--- src/rtl/datapath_pkg.sv ---
// Shared definitions for the 4-bit, four-register datapath.
//   DATA_W   : register / ALU data width
//   NUM_REGS : number of registers in the file
//   ADDR_W   : register address width
//   alu_op_e : ALU operation encodings
package datapath_pkg;

  localparam int DATA_W   = 4;
  localparam int NUM_REGS = 4;
  localparam int ADDR_W   = 2;

  typedef enum logic [2:0] {
    OP_ZERO  = 3'b000,
    OP_ONE   = 3'b001,
    OP_INC   = 3'b010,
    OP_DEC   = 3'b011,
    OP_LOAD  = 3'b100,
    OP_PASSA = 3'b101,
    OP_ADD   = 3'b110,
    OP_PASSB = 3'b111
  } alu_op_e;

endpackage

--- src/rtl/datapath_alu.sv ---
// Combinational ALU for the datapath. All arithmetic wraps modulo 2**DATA_W;
// carry and borrow are dropped.
// Ports:
//   a, b    : operands (A from read port 2, B from read port 1)
//   count   : immediate value passed through by OP_LOAD
//   opcode  : operation select (alu_op_e encoding)
//   f       : result
//   zero    : high when f is all zeros
module alu
  import datapath_pkg::*;
(
  input  logic [DATA_W-1:0] a,
  input  logic [DATA_W-1:0] b,
  input  logic [DATA_W-1:0] count,
  input  logic [2:0]        opcode,
  output logic [DATA_W-1:0] f,
  output logic              zero
);

  localparam logic [DATA_W-1:0] ONE = DATA_W'(1);

  always_comb begin
    f = '0;
    case (alu_op_e'(opcode))
      OP_ZERO:  f = '0;
      OP_ONE:   f = ONE;
      OP_INC:   f = a + ONE;
      OP_DEC:   f = a - ONE;
      OP_LOAD:  f = count;
      OP_PASSA: f = a;
      OP_ADD:   f = a + b;
      OP_PASSB: f = b;
      default:  f = '0;
    endcase
  end

  assign zero = (f == '0);

endmodule

--- src/rtl/datapath.sv ---
// Four-entry, 4-bit register file with a combinational ALU, sequenced cycle
// by cycle by an external controller.
// Ports:
//   Clk        : clock, all register updates on the rising edge
//   Rst        : synchronous active-high reset, clears R0..R3 (beats writes)
//   wrt_addr   : register written when wrt_en is high
//   wrt_en     : write enable
//   load_data  : write source, 1 = count, 0 = ALU result
//   rd_addr1   : read port 1 address (ALU operand B)
//   rd_addr2   : read port 2 address (ALU operand A)
//   alu_opcode : ALU operation
//   count      : controller immediate value
//   data       : ALU result, combinational
//   zero_flag  : high when data is zero, combinational
module datapath
  import datapath_pkg::*;
(
  input  logic              Clk,
  input  logic              Rst,
  input  logic [ADDR_W-1:0] wrt_addr,
  input  logic              wrt_en,
  input  logic              load_data,
  input  logic [ADDR_W-1:0] rd_addr1,
  input  logic [ADDR_W-1:0] rd_addr2,
  input  logic [2:0]        alu_opcode,
  input  logic [DATA_W-1:0] count,
  output logic [DATA_W-1:0] data,
  output logic              zero_flag
);

  logic [DATA_W-1:0]   regs [NUM_REGS];
  logic [NUM_REGS-1:0] wr_sel;
  logic [DATA_W-1:0]   opnd_a;
  logic [DATA_W-1:0]   opnd_b;
  logic [DATA_W-1:0]   alu_f;
  logic [DATA_W-1:0]   wr_data;

  // One-hot write decode, all zeros when writes are disabled.
  always_comb begin
    wr_sel = '0;
    if (wrt_en) wr_sel[wrt_addr] = 1'b1;
  end

  // Asynchronous reads: a same-cycle write is not bypassed, so a read of the
  // register being written returns its pre-edge value.
  assign opnd_a = regs[rd_addr2];
  assign opnd_b = regs[rd_addr1];

  alu u_alu (
    .a      (opnd_a),
    .b      (opnd_b),
    .count  (count),
    .opcode (alu_opcode),
    .f      (alu_f),
    .zero   (zero_flag)
  );

  assign data = alu_f;

  // The write mux feeds only register D inputs, so no combinational loop
  // forms through the read muxes and ALU.
  assign wr_data = load_data ? count : alu_f;

  for (genvar gi = 0; gi < NUM_REGS; gi++) begin : g_reg
    always_ff @(posedge Clk) begin
      if (Rst)             regs[gi] <= '0;
      else if (wr_sel[gi]) regs[gi] <= wr_data;
    end
  end

endmodule

--- config.mk ---
export PLATFORM = ihp-sg13g2
export DESIGN_NAME = datapath
export DESIGN_NICKNAME = d
export VERILOG_FILES = /design/src/rtl/datapath_pkg.sv /design/src/rtl/datapath_alu.sv /design/src/rtl/datapath.sv
export SDC_FILE = /design/constraint.sdc
export NUM_CORES = 1
export LEC_CHECK = 0
export ABC_AREA = 1
export BUFFER_PORTS_ARGS = -buffer_cell sg13g2_buf_1
export CAP_MARGIN = 10
export CORE_UTILIZATION = 58
export CTS_CLUSTER_DIAMETER = 60
export CTS_CLUSTER_SIZE = 7
export DETAILED_ROUTE_END_ITERATION = 7
export PLACE_DENSITY = 0.78
export SLEW_MARGIN = 40
export SYNTH_ARGS = -nofsm -noshare
export SYNTH_HDL_FRONTEND = slang
export SYNTH_SLANG_ARGS = --single-unit
--- constraint.sdc ---
create_clock -name Clk -period 1.3 [get_ports Clk]
set_input_delay 0.13 -clock Clk [delete_from_list [all_inputs] [get_ports Clk]]
set_output_delay 0.13 -clock Clk [all_outputs]
set_load 0.005 [all_outputs]
==> results of run 1 <==
## placed cells by master (no fill, tap or decap), drive strengths merged
cell type,synthesis,layout
nor4,5,5
a22oi,1,1
xnor2,2,2
nand2,72,72
nand3,20,20
nand2b,4,4
mux2,2,2
inv,26,26
buf,2,86
o21ai,13,13
dfrbpq,16,16
a21o,1,1
and3,1,1
and2,1,1
nor2b,5,5
tiehi,1,16
a221oi,4,4
a21oi,10,10
nor3,5,5
nor2,6,6
## worst max-delay path, stage by stage
cell,delay (ns)
buf_1,0.09
buf_2,0.15
nand2_1,0.07
nand3_1,0.06
nand3_1,0.12
nand3_1,0.11
buf_1,0.10
nand2b_2,0.05
xnor2_1,0.10
o21ai_1,0.21
buf_1,0.14
buf_2,0.09
## timing repair
| action | in CTS | in global routing |
|---|---|---|
| setup endpoints to repair | 16 | 21 |
| setup buffers | 9 | 7 |
| gates resized for setup | 24 | 22 |
| pin swaps | 7 | 9 |
## routing by layer
| metal | GRT usage, % | vias to the layer above | wire length, microns |
|---|---|---|---|
| Metal1 | - | 845 | - |
| Metal2 | 25.81 | 780 | 3441 |
| Metal3 | 12.40 | 132 | 2426 |
| Metal4 | 0.5081 | 4 | 794 |
| Metal5 | 0 | - | 46 |
## layout make-up
| class | count | area [sq um] |
|---|---|---|
| multi-input cells | 152 | 1462 |
| inverters | 26 | 168.7 |
| tie cells | 16 | 116.1 |
| clock buffers | 5 | 45.36 |
| flip-flops and latches | 16 | 805.6 |
| repair buffers | 81 | 629.6 |
| fillers | 173 | 633.2 |
## metrics by stage
stage	instances	cell area [sq um]
6_report	296	3228
5_1_grt	296	3228
4_1_cts	291	3137
3_5_place_dp	278	2967
3_3_place_gp	278	2967
2_1_floorplan	212	2511
## kinds of logic (layout without fill, tap and decap cells)
family	Yosys count	after routing	synth area share, %
compound gates	29	29	12.54
mux	2	2	1.662
flops	16	16	32.63
simple gates	119	119	42.07
other cells	1	16	0.3021
buf+inv	28	112	9.592
xor+xnor	2	2	1.208
## cell usage after synthesis, types with 2 or more instances
master and count:
nand3_1 20, dfrbpq_1 16, xnor2_1 2, nor3_2 2, nor2b_1 4, a21oi_1 8, nand2_1 63, nor3_1 3
a21oi_2 2, nand2_2 9, a221oi_1 4, o21ai_1 13, nand2b_1 3, mux2_2 2, inv_1 23, nor4_1 5
nor2_1 5
## worst min-delay path by stage
| stage | from | to | slack [ns] | cells past startpoint |
|---|---|---|---|---|
| global placement | regs[0][3] | regs[0][3] | 0.30 | 2 |
| finish | wrt_addr[1] | regs[1][3] | 0.26 | 4 |
| detailed placement | regs[0][3] | regs[0][3] | 0.31 | 2 |
| CTS | wrt_addr[1] | regs[1][3] | 0.24 | 4 |
| floorplan | regs[0][0] | regs[0][0] | 0.28 | 2 |
| global route | wrt_addr[1] | regs[1][3] | 0.26 | 4 |
## power groups by stage
| stage | logic [mW] | clock network, mW | registers, mW |
|---|---|---|---|
| floorplan | 0.132 | 0 | 0.702 |
| finish | 0.275 | 0.185 | 0.703 |
| global placement | 0.218 | 0 | 0.707 |
| CTS | 0.246 | 0.184 | 0.700 |
| detailed placement | 0.229 | 0 | 0.707 |
| global route | 0.301 | 0.201 | 0.703 |
==> impl_metrics.xml, run 1 <==
<?xml version="1.0" encoding="UTF-8"?>
<metrics>
  <group name="cells_and_area">
    <metric name="largest_register_ff_count" unit="">16</metric>
    <metric name="post_route_cells_drive_above_1_share" unit="%">26.01</metric>
    <metric name="final_util" unit="%">83.60</metric>
    <metric name="final_net_count" unit="">315</metric>
    <metric name="antenna-diode-count" unit="">0</metric>
    <metric name="top_register" unit="">regs</metric>
    <metric name="layout-area-overhead-vs-synth" unit="%">34.37</metric>
    <metric name="largest_registers" unit="">regs: 16 flops</metric>
  </group>
  <group name="setup_path">
    <metric name="critPathCaptureType" unit="">output port</metric>
    <metric name="r2r_end" unit="">regs[1][1]</metric>
    <metric name="timing.critical_path.required" unit="ns">1.17</metric>
    <metric name="crit_fanout" unit="">7</metric>
    <metric name="endpoint" unit="">data[1]</metric>
    <metric name="r2r_slack" unit="ns">-0.26</metric>
    <metric name="critical_path.startpoint_type" unit="">primary input</metric>
    <metric name="timing_worst_setup_path_type" unit="">in -&gt; out</metric>
    <metric name="worst-endpoint-arrival" unit="ns">1.44</metric>
    <metric name="worst-r2r-cell-count" unit="">12</metric>
    <metric name="crit_start" unit="">rd_addr1[0]</metric>
    <metric name="regToRegStartpoint" unit="">regs[3][1]</metric>
  </group>
  <group name="clock_network">
    <metric name="clock_latency" unit="ns">0.18</metric>
    <metric name="clock_tree.root_cell" unit="">buf_2</metric>
    <metric name="cts_sinks" unit="">16</metric>
    <metric name="cts_max_path_buffers" unit="">2</metric>
    <metric name="cts.clk_slew.worst_paths" unit="ns">0.05</metric>
    <metric name="cts_hold_buffers" unit="">0</metric>
    <metric name="clock_tree_from_tritoncts" unit="">built</metric>
    <metric name="number_of_cts_inserted_buffers" unit="">5</metric>
    <metric name="cts.htree.levels" unit="">2</metric>
  </group>
  <group name="route">
    <metric name="drt_pass1_iterations" unit="">4</metric>
    <metric name="drt-vias-per-instance" unit="">5.949</metric>
    <metric name="first_iter_violations" unit="">150</metric>
    <metric name="post_route_ant_nets" unit="">0</metric>
    <metric name="residual_drc" unit="">0</metric>
    <metric name="wl_per_cell" unit="microns">22.67</metric>
    <metric name="detail_route.wirelength" unit="microns">6709</metric>
    <metric name="route.vias.total" unit="">1761</metric>
  </group>
  <group name="power">
    <metric name="seq_power_share" unit="%">60.4</metric>
    <metric name="p_per_area" unit="mW/mm^2">360.3</metric>
    <metric name="static-leakage-power" unit="nW">58.36</metric>
    <metric name="power_report.internal_total" unit="mW">0.8819</metric>
    <metric name="switching_share" unit="%">24.16</metric>
    <metric name="clk_network_pwr_share" unit="%">15.9</metric>
    <metric name="design_power_total" unit="mW">1.163</metric>
    <metric name="pwr-share-comb" unit="%">23.7</metric>
    <metric name="irDropWorstVdd" unit="V">0.006081</metric>
    <metric name="p_switching" unit="mW">0.2809</metric>
  </group>
  <group name="floorplanning">
    <metric name="floorplan.die.width" unit="microns">99.36</metric>
    <metric name="fp-row-count" unit="">16</metric>
    <metric name="pin_count" unit="">22</metric>
    <metric name="overall_die_area" unit="sq mm">0.009871</metric>
    <metric name="core_area" unit="sq mm">0.003861</metric>
    <metric name="initial_core_util" unit="%">62.22</metric>
    <metric name="floorplan.tapcells" unit="">0</metric>
    <metric name="die-height" unit="microns">99.36</metric>
  </group>
  <group name="timing">
    <metric name="max_freq" unit="GHz">0.6356</metric>
    <metric name="tightest_slew" unit="ns">0.3384</metric>
    <metric name="timing_hold_violations_final" unit="">0</metric>
    <metric name="rsz0062_at_grt" unit="">true</metric>
    <metric name="final_period_minus_worst_setup_slack" unit="ns">1.573</metric>
    <metric name="min_period_over_period" unit="%">121.0</metric>
    <metric name="timing.final.max_slew_violations" unit="">0</metric>
    <metric name="whs" unit="ns">0.2553</metric>
    <metric name="setup_viol" unit="">18</metric>
    <metric name="setup_total_negative_slack" unit="ns">-3.472</metric>
    <metric name="pins_over_their_fanout_limit" unit="">0</metric>
    <metric name="fin_skew" unit="ns">0.006433</metric>
    <metric name="timing.final.ws_setup" unit="ns">-0.2734</metric>
    <metric name="relSlewSlack" unit="%">86.50</metric>
  </group>
  <group name="status">
    <metric name="result_of_the_run" unit="">complete, but fails checks</metric>
    <metric name="violations" unit="">setup timing</metric>
  </group>
  <group name="flow_run">
    <metric name="maxCapViolations" unit="">0</metric>
  </group>
  <group name="placed_design">
    <metric name="place.gp.congestion" unit="">0.4897</metric>
    <metric name="port-buffer-count" unit="">21</metric>
    <metric name="dpl.hpwl" unit="microns">4840</metric>
    <metric name="detailedPlace.worstSlack" unit="ns">-0.2034</metric>
  </group>
  <group name="yosys">
    <metric name="yosys_register_bits" unit="">16</metric>
    <metric name="yosys_warnings" unit="">1</metric>
    <metric name="syn-mean-instance-area" unit="sq um">12.19</metric>
    <metric name="synth.top_cells.by_area" unit="">dfrbpq_1 33%, nand2_1 19%, nand3_1 7.6%, inv_1 5.2%, o21ai_1 4.9%</metric>
    <metric name="ys_types" unit="">30</metric>
    <metric name="post_synth_instance_area" unit="sq mm">0.002402</metric>
    <metric name="top_area_cell_type_share_of_the_netlist_area" unit="%">32.63</metric>
    <metric name="ys.flop_type" unit="">dfrbpq_1</metric>
    <metric name="yosys.area.top_type" unit="">dfrbpq_1</metric>
    <metric name="ys_seq_area_share" unit="%">32.63</metric>
    <metric name="postSynthCellCount" unit="">197</metric>
  </group>
  <group name="global_route">
    <metric name="grt_util_all_layers" unit="%">9.231</metric>
    <metric name="grt_pass1_vias" unit="">1597</metric>
    <metric name="grt_overflow_total" unit="">0</metric>
    <metric name="grt_pass1_wl" unit="microns">9828</metric>
    <metric name="grt_max_degree" unit="">9</metric>
    <metric name="grt_antenna_before_repair" unit="">0</metric>
  </group>
  <group name="hold_path">
    <metric name="worstHoldPathType" unit="">in -&gt; reg</metric>
  </group>
</metrics>
(Power assumes the default switching activity.)
==> run 2: changes to the inputs <==
--- a/config.mk
+++ b/config.mk
@@ -8,11 +8,11 @@
 export ABC_AREA = 1
 export BUFFER_PORTS_ARGS = -buffer_cell sg13g2_buf_1
 export CAP_MARGIN = 10
-export CORE_UTILIZATION = 58
+export CORE_UTILIZATION = 60
 export CTS_CLUSTER_DIAMETER = 60
 export CTS_CLUSTER_SIZE = 7
 export DETAILED_ROUTE_END_ITERATION = 7
-export PLACE_DENSITY = 0.78
+export PLACE_DENSITY = 0.81
 export SLEW_MARGIN = 40
 export SYNTH_ARGS = -nofsm -noshare
 export SYNTH_HDL_FRONTEND = slang
==> constraint.sdc (replaced) <==
create_clock -name Clk -period 2 [get_ports Clk]
set_input_delay 0.2 -clock Clk [delete_from_list [all_inputs] [get_ports Clk]]
set_output_delay 0.2 -clock Clk [all_outputs]
set_load 0.005 [all_outputs]
==> run 2 against run 1 <==
  * The flow now finishes without violations
  * Largest power group unchanged
  * Sequential share of layout area rose by 4.6 points
  * Clock power fell by 33%
  * Design area shrank 18%
  * Setup slack better by 0.49 ns
  * Critical path depth increased by 2
  * Clock-buffer cell count stayed put
  * Sequential power decreased by 36%
  * Cell count is 20% lower
  * Register-to-register slack improved by 0.80 ns
  * Combinational power is 55% lower
==> impl_metrics.xml, run 2 (synthesized netlist as in run 1, its figures left out) <==
<?xml version="1.0" encoding="UTF-8"?>
<metrics>
  <group name="status">
    <metric name="result_of_the_run" unit="">completed</metric>
  </group>
  <group name="floorplanning">
    <metric name="initial_core_util" unit="%">63.17</metric>
    <metric name="pin_count" unit="">22</metric>
    <metric name="core_area" unit="sq mm">0.003803</metric>
    <metric name="floorplan.die.width" unit="microns">98.28</metric>
    <metric name="die-height" unit="microns">98.28</metric>
    <metric name="overall_die_area" unit="sq mm">0.009658</metric>
    <metric name="floorplan.tapcells" unit="">0</metric>
    <metric name="fp-row-count" unit="">16</metric>
  </group>
  <group name="route">
    <metric name="drt-vias-per-instance" unit="">5.979</metric>
    <metric name="route.vias.total" unit="">1423</metric>
    <metric name="residual_drc" unit="">0</metric>
    <metric name="first_iter_violations" unit="">166</metric>
    <metric name="detail_route.wirelength" unit="microns">5172</metric>
    <metric name="wl_per_cell" unit="microns">21.73</metric>
    <metric name="post_route_ant_nets" unit="">0</metric>
    <metric name="drt_pass1_iterations" unit="">4</metric>
  </group>
  <group name="setup_path">
    <metric name="timing.critical_path.required" unit="ns">1.80</metric>
    <metric name="critPathCaptureType" unit="">output port</metric>
    <metric name="timing_worst_setup_path_type" unit="">in -&gt; out</metric>
    <metric name="r2r_end" unit="">regs[2][3]</metric>
    <metric name="critical_path.startpoint_type" unit="">primary input</metric>
    <metric name="r2r_slack" unit="ns">0.54</metric>
    <metric name="worst-r2r-cell-count" unit="">12</metric>
    <metric name="regToRegStartpoint" unit="">regs[2][2]</metric>
    <metric name="crit_fanout" unit="">7</metric>
    <metric name="worst-endpoint-arrival" unit="ns">1.59</metric>
  </group>
  <group name="clock_network">
    <metric name="cts_max_path_buffers" unit="">2</metric>
    <metric name="post_cts.repair.setup_buffers" unit="">0</metric>
    <metric name="cts_sinks" unit="">16</metric>
    <metric name="cts.htree.levels" unit="">2</metric>
    <metric name="clock_tree.root_cell" unit="">buf_2</metric>
    <metric name="cts.clk_slew.worst_paths" unit="ns">0.06</metric>
    <metric name="clock_tree_from_tritoncts" unit="">built</metric>
    <metric name="cts_hold_buffers" unit="">0</metric>
    <metric name="clock_latency" unit="ns">0.18</metric>
    <metric name="cts_resized" unit="">0</metric>
    <metric name="number_of_cts_inserted_buffers" unit="">5</metric>
  </group>
  <group name="cells_and_area">
    <metric name="nFillCells" unit="">198</metric>
    <metric name="final_util" unit="%">69.80</metric>
    <metric name="most-common-layout-cells" unit="">63 x nand2_1, 23 x inv_1, 23 x buf_1</metric>
    <metric name="stdcell_area" unit="sq mm">0.002654</metric>
    <metric name="largest_register_ff_count" unit="">16</metric>
    <metric name="fin_cells" unit="">238</metric>
    <metric name="top_register" unit="">regs</metric>
    <metric name="largest_registers" unit="">regs: 16 flops</metric>
    <metric name="antenna-diode-count" unit="">0</metric>
    <metric name="final_common_cell" unit="">nand2_1</metric>
    <metric name="layout-area-overhead-vs-synth" unit="%">10.50</metric>
    <metric name="final_net_count" unit="">257</metric>
    <metric name="post_route_cells_drive_above_1_share" unit="%">10.92</metric>
  </group>
  <group name="hold_path">
    <metric name="whs_endpoint" unit="">regs[0][1]</metric>
    <metric name="min_delay_path_depth" unit="">4</metric>
    <metric name="min-delay-start" unit="">wrt_addr[0]</metric>
    <metric name="worstHoldPathType" unit="">in -&gt; reg</metric>
  </group>
  <group name="power">
    <metric name="seq_power_share" unit="%">64.7</metric>
    <metric name="switching_share" unit="%">22.94</metric>
    <metric name="pwr-share-comb" unit="%">17.6</metric>
    <metric name="p_switching" unit="mW">0.1607</metric>
    <metric name="design_power_total" unit="mW">0.7007</metric>
    <metric name="power_report.internal_total" unit="mW">0.5399</metric>
    <metric name="static-leakage-power" unit="nW">82.80</metric>
    <metric name="irDropWorstVdd" unit="V">0.003911</metric>
    <metric name="clk_network_pwr_share" unit="%">17.7</metric>
    <metric name="p_per_area" unit="mW/mm^2">264.0</metric>
  </group>
  <group name="timing">
    <metric name="setup_total_negative_slack" unit="ns">0</metric>
    <metric name="max_freq" unit="GHz">0.5598</metric>
    <metric name="pins_over_their_fanout_limit" unit="">0</metric>
    <metric name="final_period_minus_worst_setup_slack" unit="ns">1.786</metric>
    <metric name="whs" unit="ns">0.3190</metric>
    <metric name="timing_hold_violations_final" unit="">0</metric>
    <metric name="setup_viol" unit="">0</metric>
    <metric name="min_period_over_period" unit="%">89.32</metric>
    <metric name="fin_skew" unit="ns">0.007619</metric>
    <metric name="timing.final.max_slew_violations" unit="">0</metric>
    <metric name="relSlewSlack" unit="%">81.47</metric>
    <metric name="timing.final.ws_setup" unit="ns">0.2136</metric>
    <metric name="tightest_slew" unit="ns">0.4645</metric>
    <metric name="rsz0062_at_grt" unit="">false</metric>
  </group>
  <group name="global_route">
    <metric name="grt_antenna_before_repair" unit="">0</metric>
    <metric name="grt_util_all_layers" unit="%">8.096</metric>
    <metric name="grt_max_degree" unit="">9</metric>
    <metric name="grt_overflow_total" unit="">0</metric>
    <metric name="grt_pass1_vias" unit="">1363</metric>
    <metric name="grt_pass1_wl" unit="microns">8323</metric>
  </group>
  <group name="placed_design">
    <metric name="place.gp.congestion" unit="">0.4908</metric>
    <metric name="detailedPlace.worstSlack" unit="ns">0.2498</metric>
    <metric name="placedCellCount" unit="">233</metric>
    <metric name="dpl_cell_area" unit="sq mm">0.002609</metric>
    <metric name="dpl.hpwl" unit="microns">4202</metric>
    <metric name="port-buffer-count" unit="">21</metric>
  </group>
  <group name="flow_run">
    <metric name="maxCapViolations" unit="">0</metric>
  </group>
</metrics>
## run 2: cell types whose count changed in the layout (fill, tap and decap cells not counted), sizes merged
cell  delta
buf     -58
## run 2: layout make-up
class / count / area (sq um) / share of cell area (%)
clock buffers: 5 / 45.36 / 1.709
inverters: 26 / 161.5 / 6.083
multi-input cells: 152 / 1381 / 52.02
flip-flops and latches: 16 / 783.8 / 29.53
tie cells: 16 / 116.1 / 4.375
repair buffers: 23 / 166.9 / 6.288
## run 2: worst max-delay path by stage
| stage | startpoint | to | slack, ns | cells past startpoint |
|---|---|---|---|---|
| floorplan | rd_addr2[0] | zero_flag | 0.73 | 12 |
| global placement | rd_addr1[0] | zero_flag | 0.38 | 14 |
| detailed placement | rd_addr1[0] | zero_flag | 0.25 | 14 |
| CTS | rd_addr1[0] | zero_flag | 0.25 | 14 |
| global route | rd_addr1[0] | zero_flag | 0.07 | 14 |
| finish | rd_addr1[0] | zero_flag | 0.21 | 14 |
## run 2: metal layers
metal,share of wire [%],wire length (microns),vias up,global-route usage (%)
Metal3,41,2113,77,11.37
Metal1,-,-,724,-
Metal5,0,0,-,0
Metal2,51,2645,622,21.58
Metal4,8.0,414,0,0.8817
## run 2: critical path: stages
cell and delay (ns):
buf_1 0.13, buf_1 0.19, nand2_1 0.09, nand3_1 0.08, nand3_1 0.11, nand2_1 0.08, nand2_2 0.06, nand2_2 0.04
nor2b_2 0.14, o21ai_1 0.10, nand2_2 0.06, nand2_1 0.07, nor4_1 0.13, buf_1 0.12
## run 2: power by group through the flow
stage	Sequential (mW)	Clock [mW]	Combinational, mW
global route	0.453	0.139	0.139
CTS	0.453	0.127	0.122
floorplan	0.457	0	0.0860
detailed placement	0.460	0	0.122
finish	0.453	0.124	0.123
global placement	0.459	0	0.117
==> run 3: changes to the inputs <==
--- a/config.mk
+++ b/config.mk
@@ -5,14 +5,15 @@
 export SDC_FILE = /design/constraint.sdc
 export NUM_CORES = 1
 export LEC_CHECK = 0
-export ABC_AREA = 1
+export ABC_AREA = 0
 export BUFFER_PORTS_ARGS = -buffer_cell sg13g2_buf_1
 export CAP_MARGIN = 10
-export CORE_UTILIZATION = 60
+export CORE_UTILIZATION = 63
+export CTS_BUF_LIST = sg13g2_buf_16
 export CTS_CLUSTER_DIAMETER = 60
 export CTS_CLUSTER_SIZE = 7
 export DETAILED_ROUTE_END_ITERATION = 7
-export PLACE_DENSITY = 0.81
+export PLACE_DENSITY = 0.84
 export SLEW_MARGIN = 40
 export SYNTH_ARGS = -nofsm -noshare
 export SYNTH_HDL_FRONTEND = slang
==> run 3 against run 2 <==
  * Combinational power grew 6%
  * Power grew 51%
  * Clock skew shrank 0.0055 ns
  * Fmax shrank 3.2%
  * Largest cell class unchanged
==> impl_metrics.xml, run 3 <==
<?xml version="1.0" encoding="UTF-8"?>
<metrics>
  <group name="route">
    <metric name="post_route_ant_nets" unit="">0</metric>
    <metric name="detail_route.wirelength" unit="microns">5127</metric>
    <metric name="drt-vias-per-instance" unit="">6.806</metric>
    <metric name="detail_route.wirelength.metal2" unit="microns">2479</metric>
    <metric name="route.vias.total" unit="">1436</metric>
    <metric name="first_iter_violations" unit="">169</metric>
    <metric name="route.metal3.wl" unit="microns">2148</metric>
    <metric name="drt_pass1_iterations" unit="">4</metric>
    <metric name="residual_drc" unit="">0</metric>
    <metric name="wl_per_cell" unit="microns">24.30</metric>
    <metric name="metal4WireLength" unit="microns">494</metric>
  </group>
  <group name="clock_network">
    <metric name="clock_tree_from_tritoncts" unit="">built</metric>
    <metric name="cts.htree.levels" unit="">2</metric>
    <metric name="cts_sinks" unit="">16</metric>
    <metric name="number_of_cts_inserted_buffers" unit="">5</metric>
    <metric name="cts.clk_slew.worst_paths" unit="ns">0.02</metric>
    <metric name="post_cts.repair.setup_buffers" unit="">0</metric>
    <metric name="cts_resized" unit="">0</metric>
    <metric name="cts_max_path_buffers" unit="">2</metric>
    <metric name="clock_latency" unit="ns">0.13</metric>
    <metric name="clock_tree.root_cell" unit="">buf_16</metric>
    <metric name="cts_hold_buffers" unit="">0</metric>
  </group>
  <group name="timing">
    <metric name="setup_total_negative_slack" unit="ns">0</metric>
    <metric name="timing.final.max_slew_violations" unit="">0</metric>
    <metric name="rsz0062_at_grt" unit="">false</metric>
    <metric name="final_period_minus_worst_setup_slack" unit="ns">1.845</metric>
    <metric name="max_freq" unit="GHz">0.5420</metric>
    <metric name="tightest_slew" unit="ns">0.3110</metric>
    <metric name="relSlewSlack" unit="%">87.60</metric>
    <metric name="whs" unit="ns">0.3108</metric>
    <metric name="fin_skew" unit="ns">0.002110</metric>
    <metric name="pins_over_their_fanout_limit" unit="">0</metric>
    <metric name="timing_hold_violations_final" unit="">0</metric>
    <metric name="setup_viol" unit="">0</metric>
    <metric name="min_period_over_period" unit="%">92.26</metric>
  </group>
  <group name="setup_path">
    <metric name="timing.critical_path.slowest_stage_cell" unit="">and2_1</metric>
    <metric name="crit_fanout" unit="">7</metric>
    <metric name="timing.critical_path.required" unit="ns">1.80</metric>
    <metric name="worst-path-buf-inv" unit="">3</metric>
    <metric name="worst-r2r-cell-count" unit="">8</metric>
    <metric name="worst-endpoint-arrival" unit="ns">1.65</metric>
    <metric name="critical_path.startpoint_type" unit="">primary input</metric>
    <metric name="critPathCaptureType" unit="">output port</metric>
    <metric name="critPathMaxStageDelay" unit="ns">0.19</metric>
    <metric name="kind_of_cell_with_the_highest_combined_delay_on_the_critical_path" unit="">simple AND/OR/NAND/NOR gates</metric>
    <metric name="cp_cell_sequence" unit="">buf_1 &gt; buf_1 &gt; and2_1 &gt; nand2_2 &gt; and3_1 &gt; or2_1 &gt; a221oi_1 &gt; nand3_1 &gt; nor4_1 &gt; buf_1</metric>
    <metric name="timing_worst_setup_path_type" unit="">in -&gt; out</metric>
    <metric name="worst_path_most_repeated_cell" unit="">buf_1</metric>
    <metric name="worstSetupPathDepth" unit="">10</metric>
  </group>
  <group name="cells_and_area">
    <metric name="final_common_cell" unit="">buf_1</metric>
    <metric name="layout-area-overhead-vs-synth" unit="%">15.01</metric>
    <metric name="largest_register_ff_count" unit="">16</metric>
    <metric name="final_util" unit="%">77.77</metric>
    <metric name="nFillCells" unit="">164</metric>
    <metric name="top_register" unit="">regs</metric>
    <metric name="antenna-diode-count" unit="">0</metric>
    <metric name="largest_registers" unit="">regs: 16 flops</metric>
    <metric name="post_route_cells_drive_above_1_share" unit="%">3.318</metric>
    <metric name="fin_cells" unit="">211</metric>
    <metric name="final_net_count" unit="">230</metric>
    <metric name="most-common-layout-cells" unit="">27 x buf_1, 16 x o21ai_1, 16 x dfrbpq_1, 16 x tiehi, 15 x nor2b_1</metric>
  </group>
  <group name="power">
    <metric name="irDropWorstVdd" unit="V">0.004817</metric>
    <metric name="p_switching" unit="mW">0.1856</metric>
    <metric name="pwr-share-comb" unit="%">12.3</metric>
    <metric name="power_report.internal_total" unit="mW">0.8731</metric>
    <metric name="seq_power_share" unit="%">43.0</metric>
    <metric name="clk_network_pwr_share" unit="%">44.8</metric>
    <metric name="static-leakage-power" unit="nW">73.42</metric>
    <metric name="switching_share" unit="%">17.53</metric>
    <metric name="design_power_total" unit="mW">1.059</metric>
    <metric name="p_per_area" unit="mW/mm^2">352.6</metric>
  </group>
  <group name="placed_design">
    <metric name="dpl.hpwl" unit="microns">4018</metric>
    <metric name="place.gp.congestion" unit="">0.5458</metric>
    <metric name="port-buffer-count" unit="">21</metric>
    <metric name="placedCellCount" unit="">206</metric>
  </group>
  <group name="global_route">
    <metric name="grt_pass1_vias" unit="">1370</metric>
    <metric name="grt_util_all_layers" unit="%">7.830</metric>
    <metric name="grt_pass1_wl" unit="microns">8359</metric>
    <metric name="grt_antenna_before_repair" unit="">0</metric>
    <metric name="grt_overflow_total" unit="">0</metric>
    <metric name="grt_max_degree" unit="">9</metric>
  </group>
  <group name="yosys">
    <metric name="post_synth_instance_area" unit="sq mm">0.002611</metric>
    <metric name="postSynthCellCount" unit="">173</metric>
    <metric name="ys.flop_type" unit="">dfrbpq_1</metric>
    <metric name="yosys_warnings" unit="">1</metric>
    <metric name="ys_seq_area_share" unit="%">30.02</metric>
    <metric name="yosys.area.top_type" unit="">dfrbpq_1</metric>
    <metric name="syn-mean-instance-area" unit="sq um">15.09</metric>
    <metric name="synth_top_cells_by_count" unit="">16 x dfrbpq_1, 16 x o21ai_1, 15 x nor2b_1</metric>
    <metric name="yosys_register_bits" unit="">16</metric>
    <metric name="synth.top_cells.by_area" unit="">dfrbpq_1 30%, mux4_1 12%, mux2_1 6.9%, o21ai_1 5.6%, nor2b_1 5.2%</metric>
    <metric name="ys_types" unit="">31</metric>
    <metric name="top_area_cell_type_share_of_the_netlist_area" unit="%">30.02</metric>
  </group>
  <group name="floorplanning">
    <metric name="core_area" unit="sq mm">0.003861</metric>
    <metric name="overall_die_area" unit="sq mm">0.009875</metric>
    <metric name="fp-row-count" unit="">16</metric>
    <metric name="pin_count" unit="">22</metric>
    <metric name="floorplan.tapcells" unit="">0</metric>
    <metric name="die-height" unit="microns">99.38</metric>
    <metric name="floorplan.die.width" unit="microns">99.38</metric>
    <metric name="initial_core_util" unit="%">67.62</metric>
  </group>
  <group name="flow_run">
    <metric name="maxCapViolations" unit="">0</metric>
  </group>
  <group name="hold_path">
    <metric name="worstHoldPathType" unit="">reg -&gt; reg</metric>
    <metric name="min_delay_path_depth" unit="">2</metric>
  </group>
  <group name="status">
    <metric name="result_of_the_run" unit="">completed</metric>
  </group>
</metrics>
[run 3: stage by stage]
step                      worst slack, ns  instance area, sq um
after floorplan                    0.5443                  2720
after global placement             0.2207                  2776
after detailed placement           0.1803                  2776
after CTS                          0.1693                  3003
after global routing              0.01159                  3003
final                              0.1549                  3003
[run 3: metal layers]
layer / global-route usage [%] / vias up / part of all wire (%)
Metal1: - / 704 / -
Metal2: 21.54 / 641 / 48
Metal3: 10.95 / 89 / 42
Metal4: 0.2033 / 2 / 9.6
Metal5: 0 / - / 0.12
[run 3: worst reg2reg max path, stage delays in order, from the launching register on]
cell and delay, ns:
dfrbpq_1 0.20, mux4_1 0.28, buf_1 0.12, a21oi_1 0.08, a21o_1 0.14, a221oi_1 0.23, mux2_1 0.24, nand2_1 0.09
o21ai_1 0.05
[run 3: final cells by class]
cell class / instances / area [sq um] / area share [%]
inverters: 13 / 70.76 / 2.356
tie cells: 16 / 116.1 / 3.867
repair buffers: 27 / 196.0 / 6.526
flip-flops and latches: 16 / 783.8 / 26.10
clock buffers: 5 / 226.8 / 7.553
multi-input cells: 134 / 1609 / 53.60
[run 3: cells by family after synthesis]
family	Yosys count	synth area share [%]
other	1	0.2780
AO/OA/AOI/OAI	41	16.61
AND/OR/NAND/NOR	74	25.85
buffers and inverters	22	8.062
XOR/XNOR	1	0.5560
flip-flops	16	30.02
multiplexers	18	18.62
[run 3: power groups by stage]
stage / clock [mW] / sequential, mW / combinational (mW)
CTS: 0.478 / 0.455 / 0.128
detailed placement: 0 / 0.458 / 0.127
global route: 0.492 / 0.456 / 0.142
floorplan: 0 / 0.456 / 0.100
global placement: 0 / 0.457 / 0.123
finish: 0.474 / 0.455 / 0.130
[run 3: final timing paths]
kind / from / to / slack, ns
worst max-delay path: alu_opcode[1] / zero_flag / 0.15
worst min-delay path: regs[1][3] / regs[1][3] / 0.31
worst max register to register: regs[2][0] / regs[3][0] / 0.43
worst min register to register: regs[1][3] / regs[1][3] / 0.31
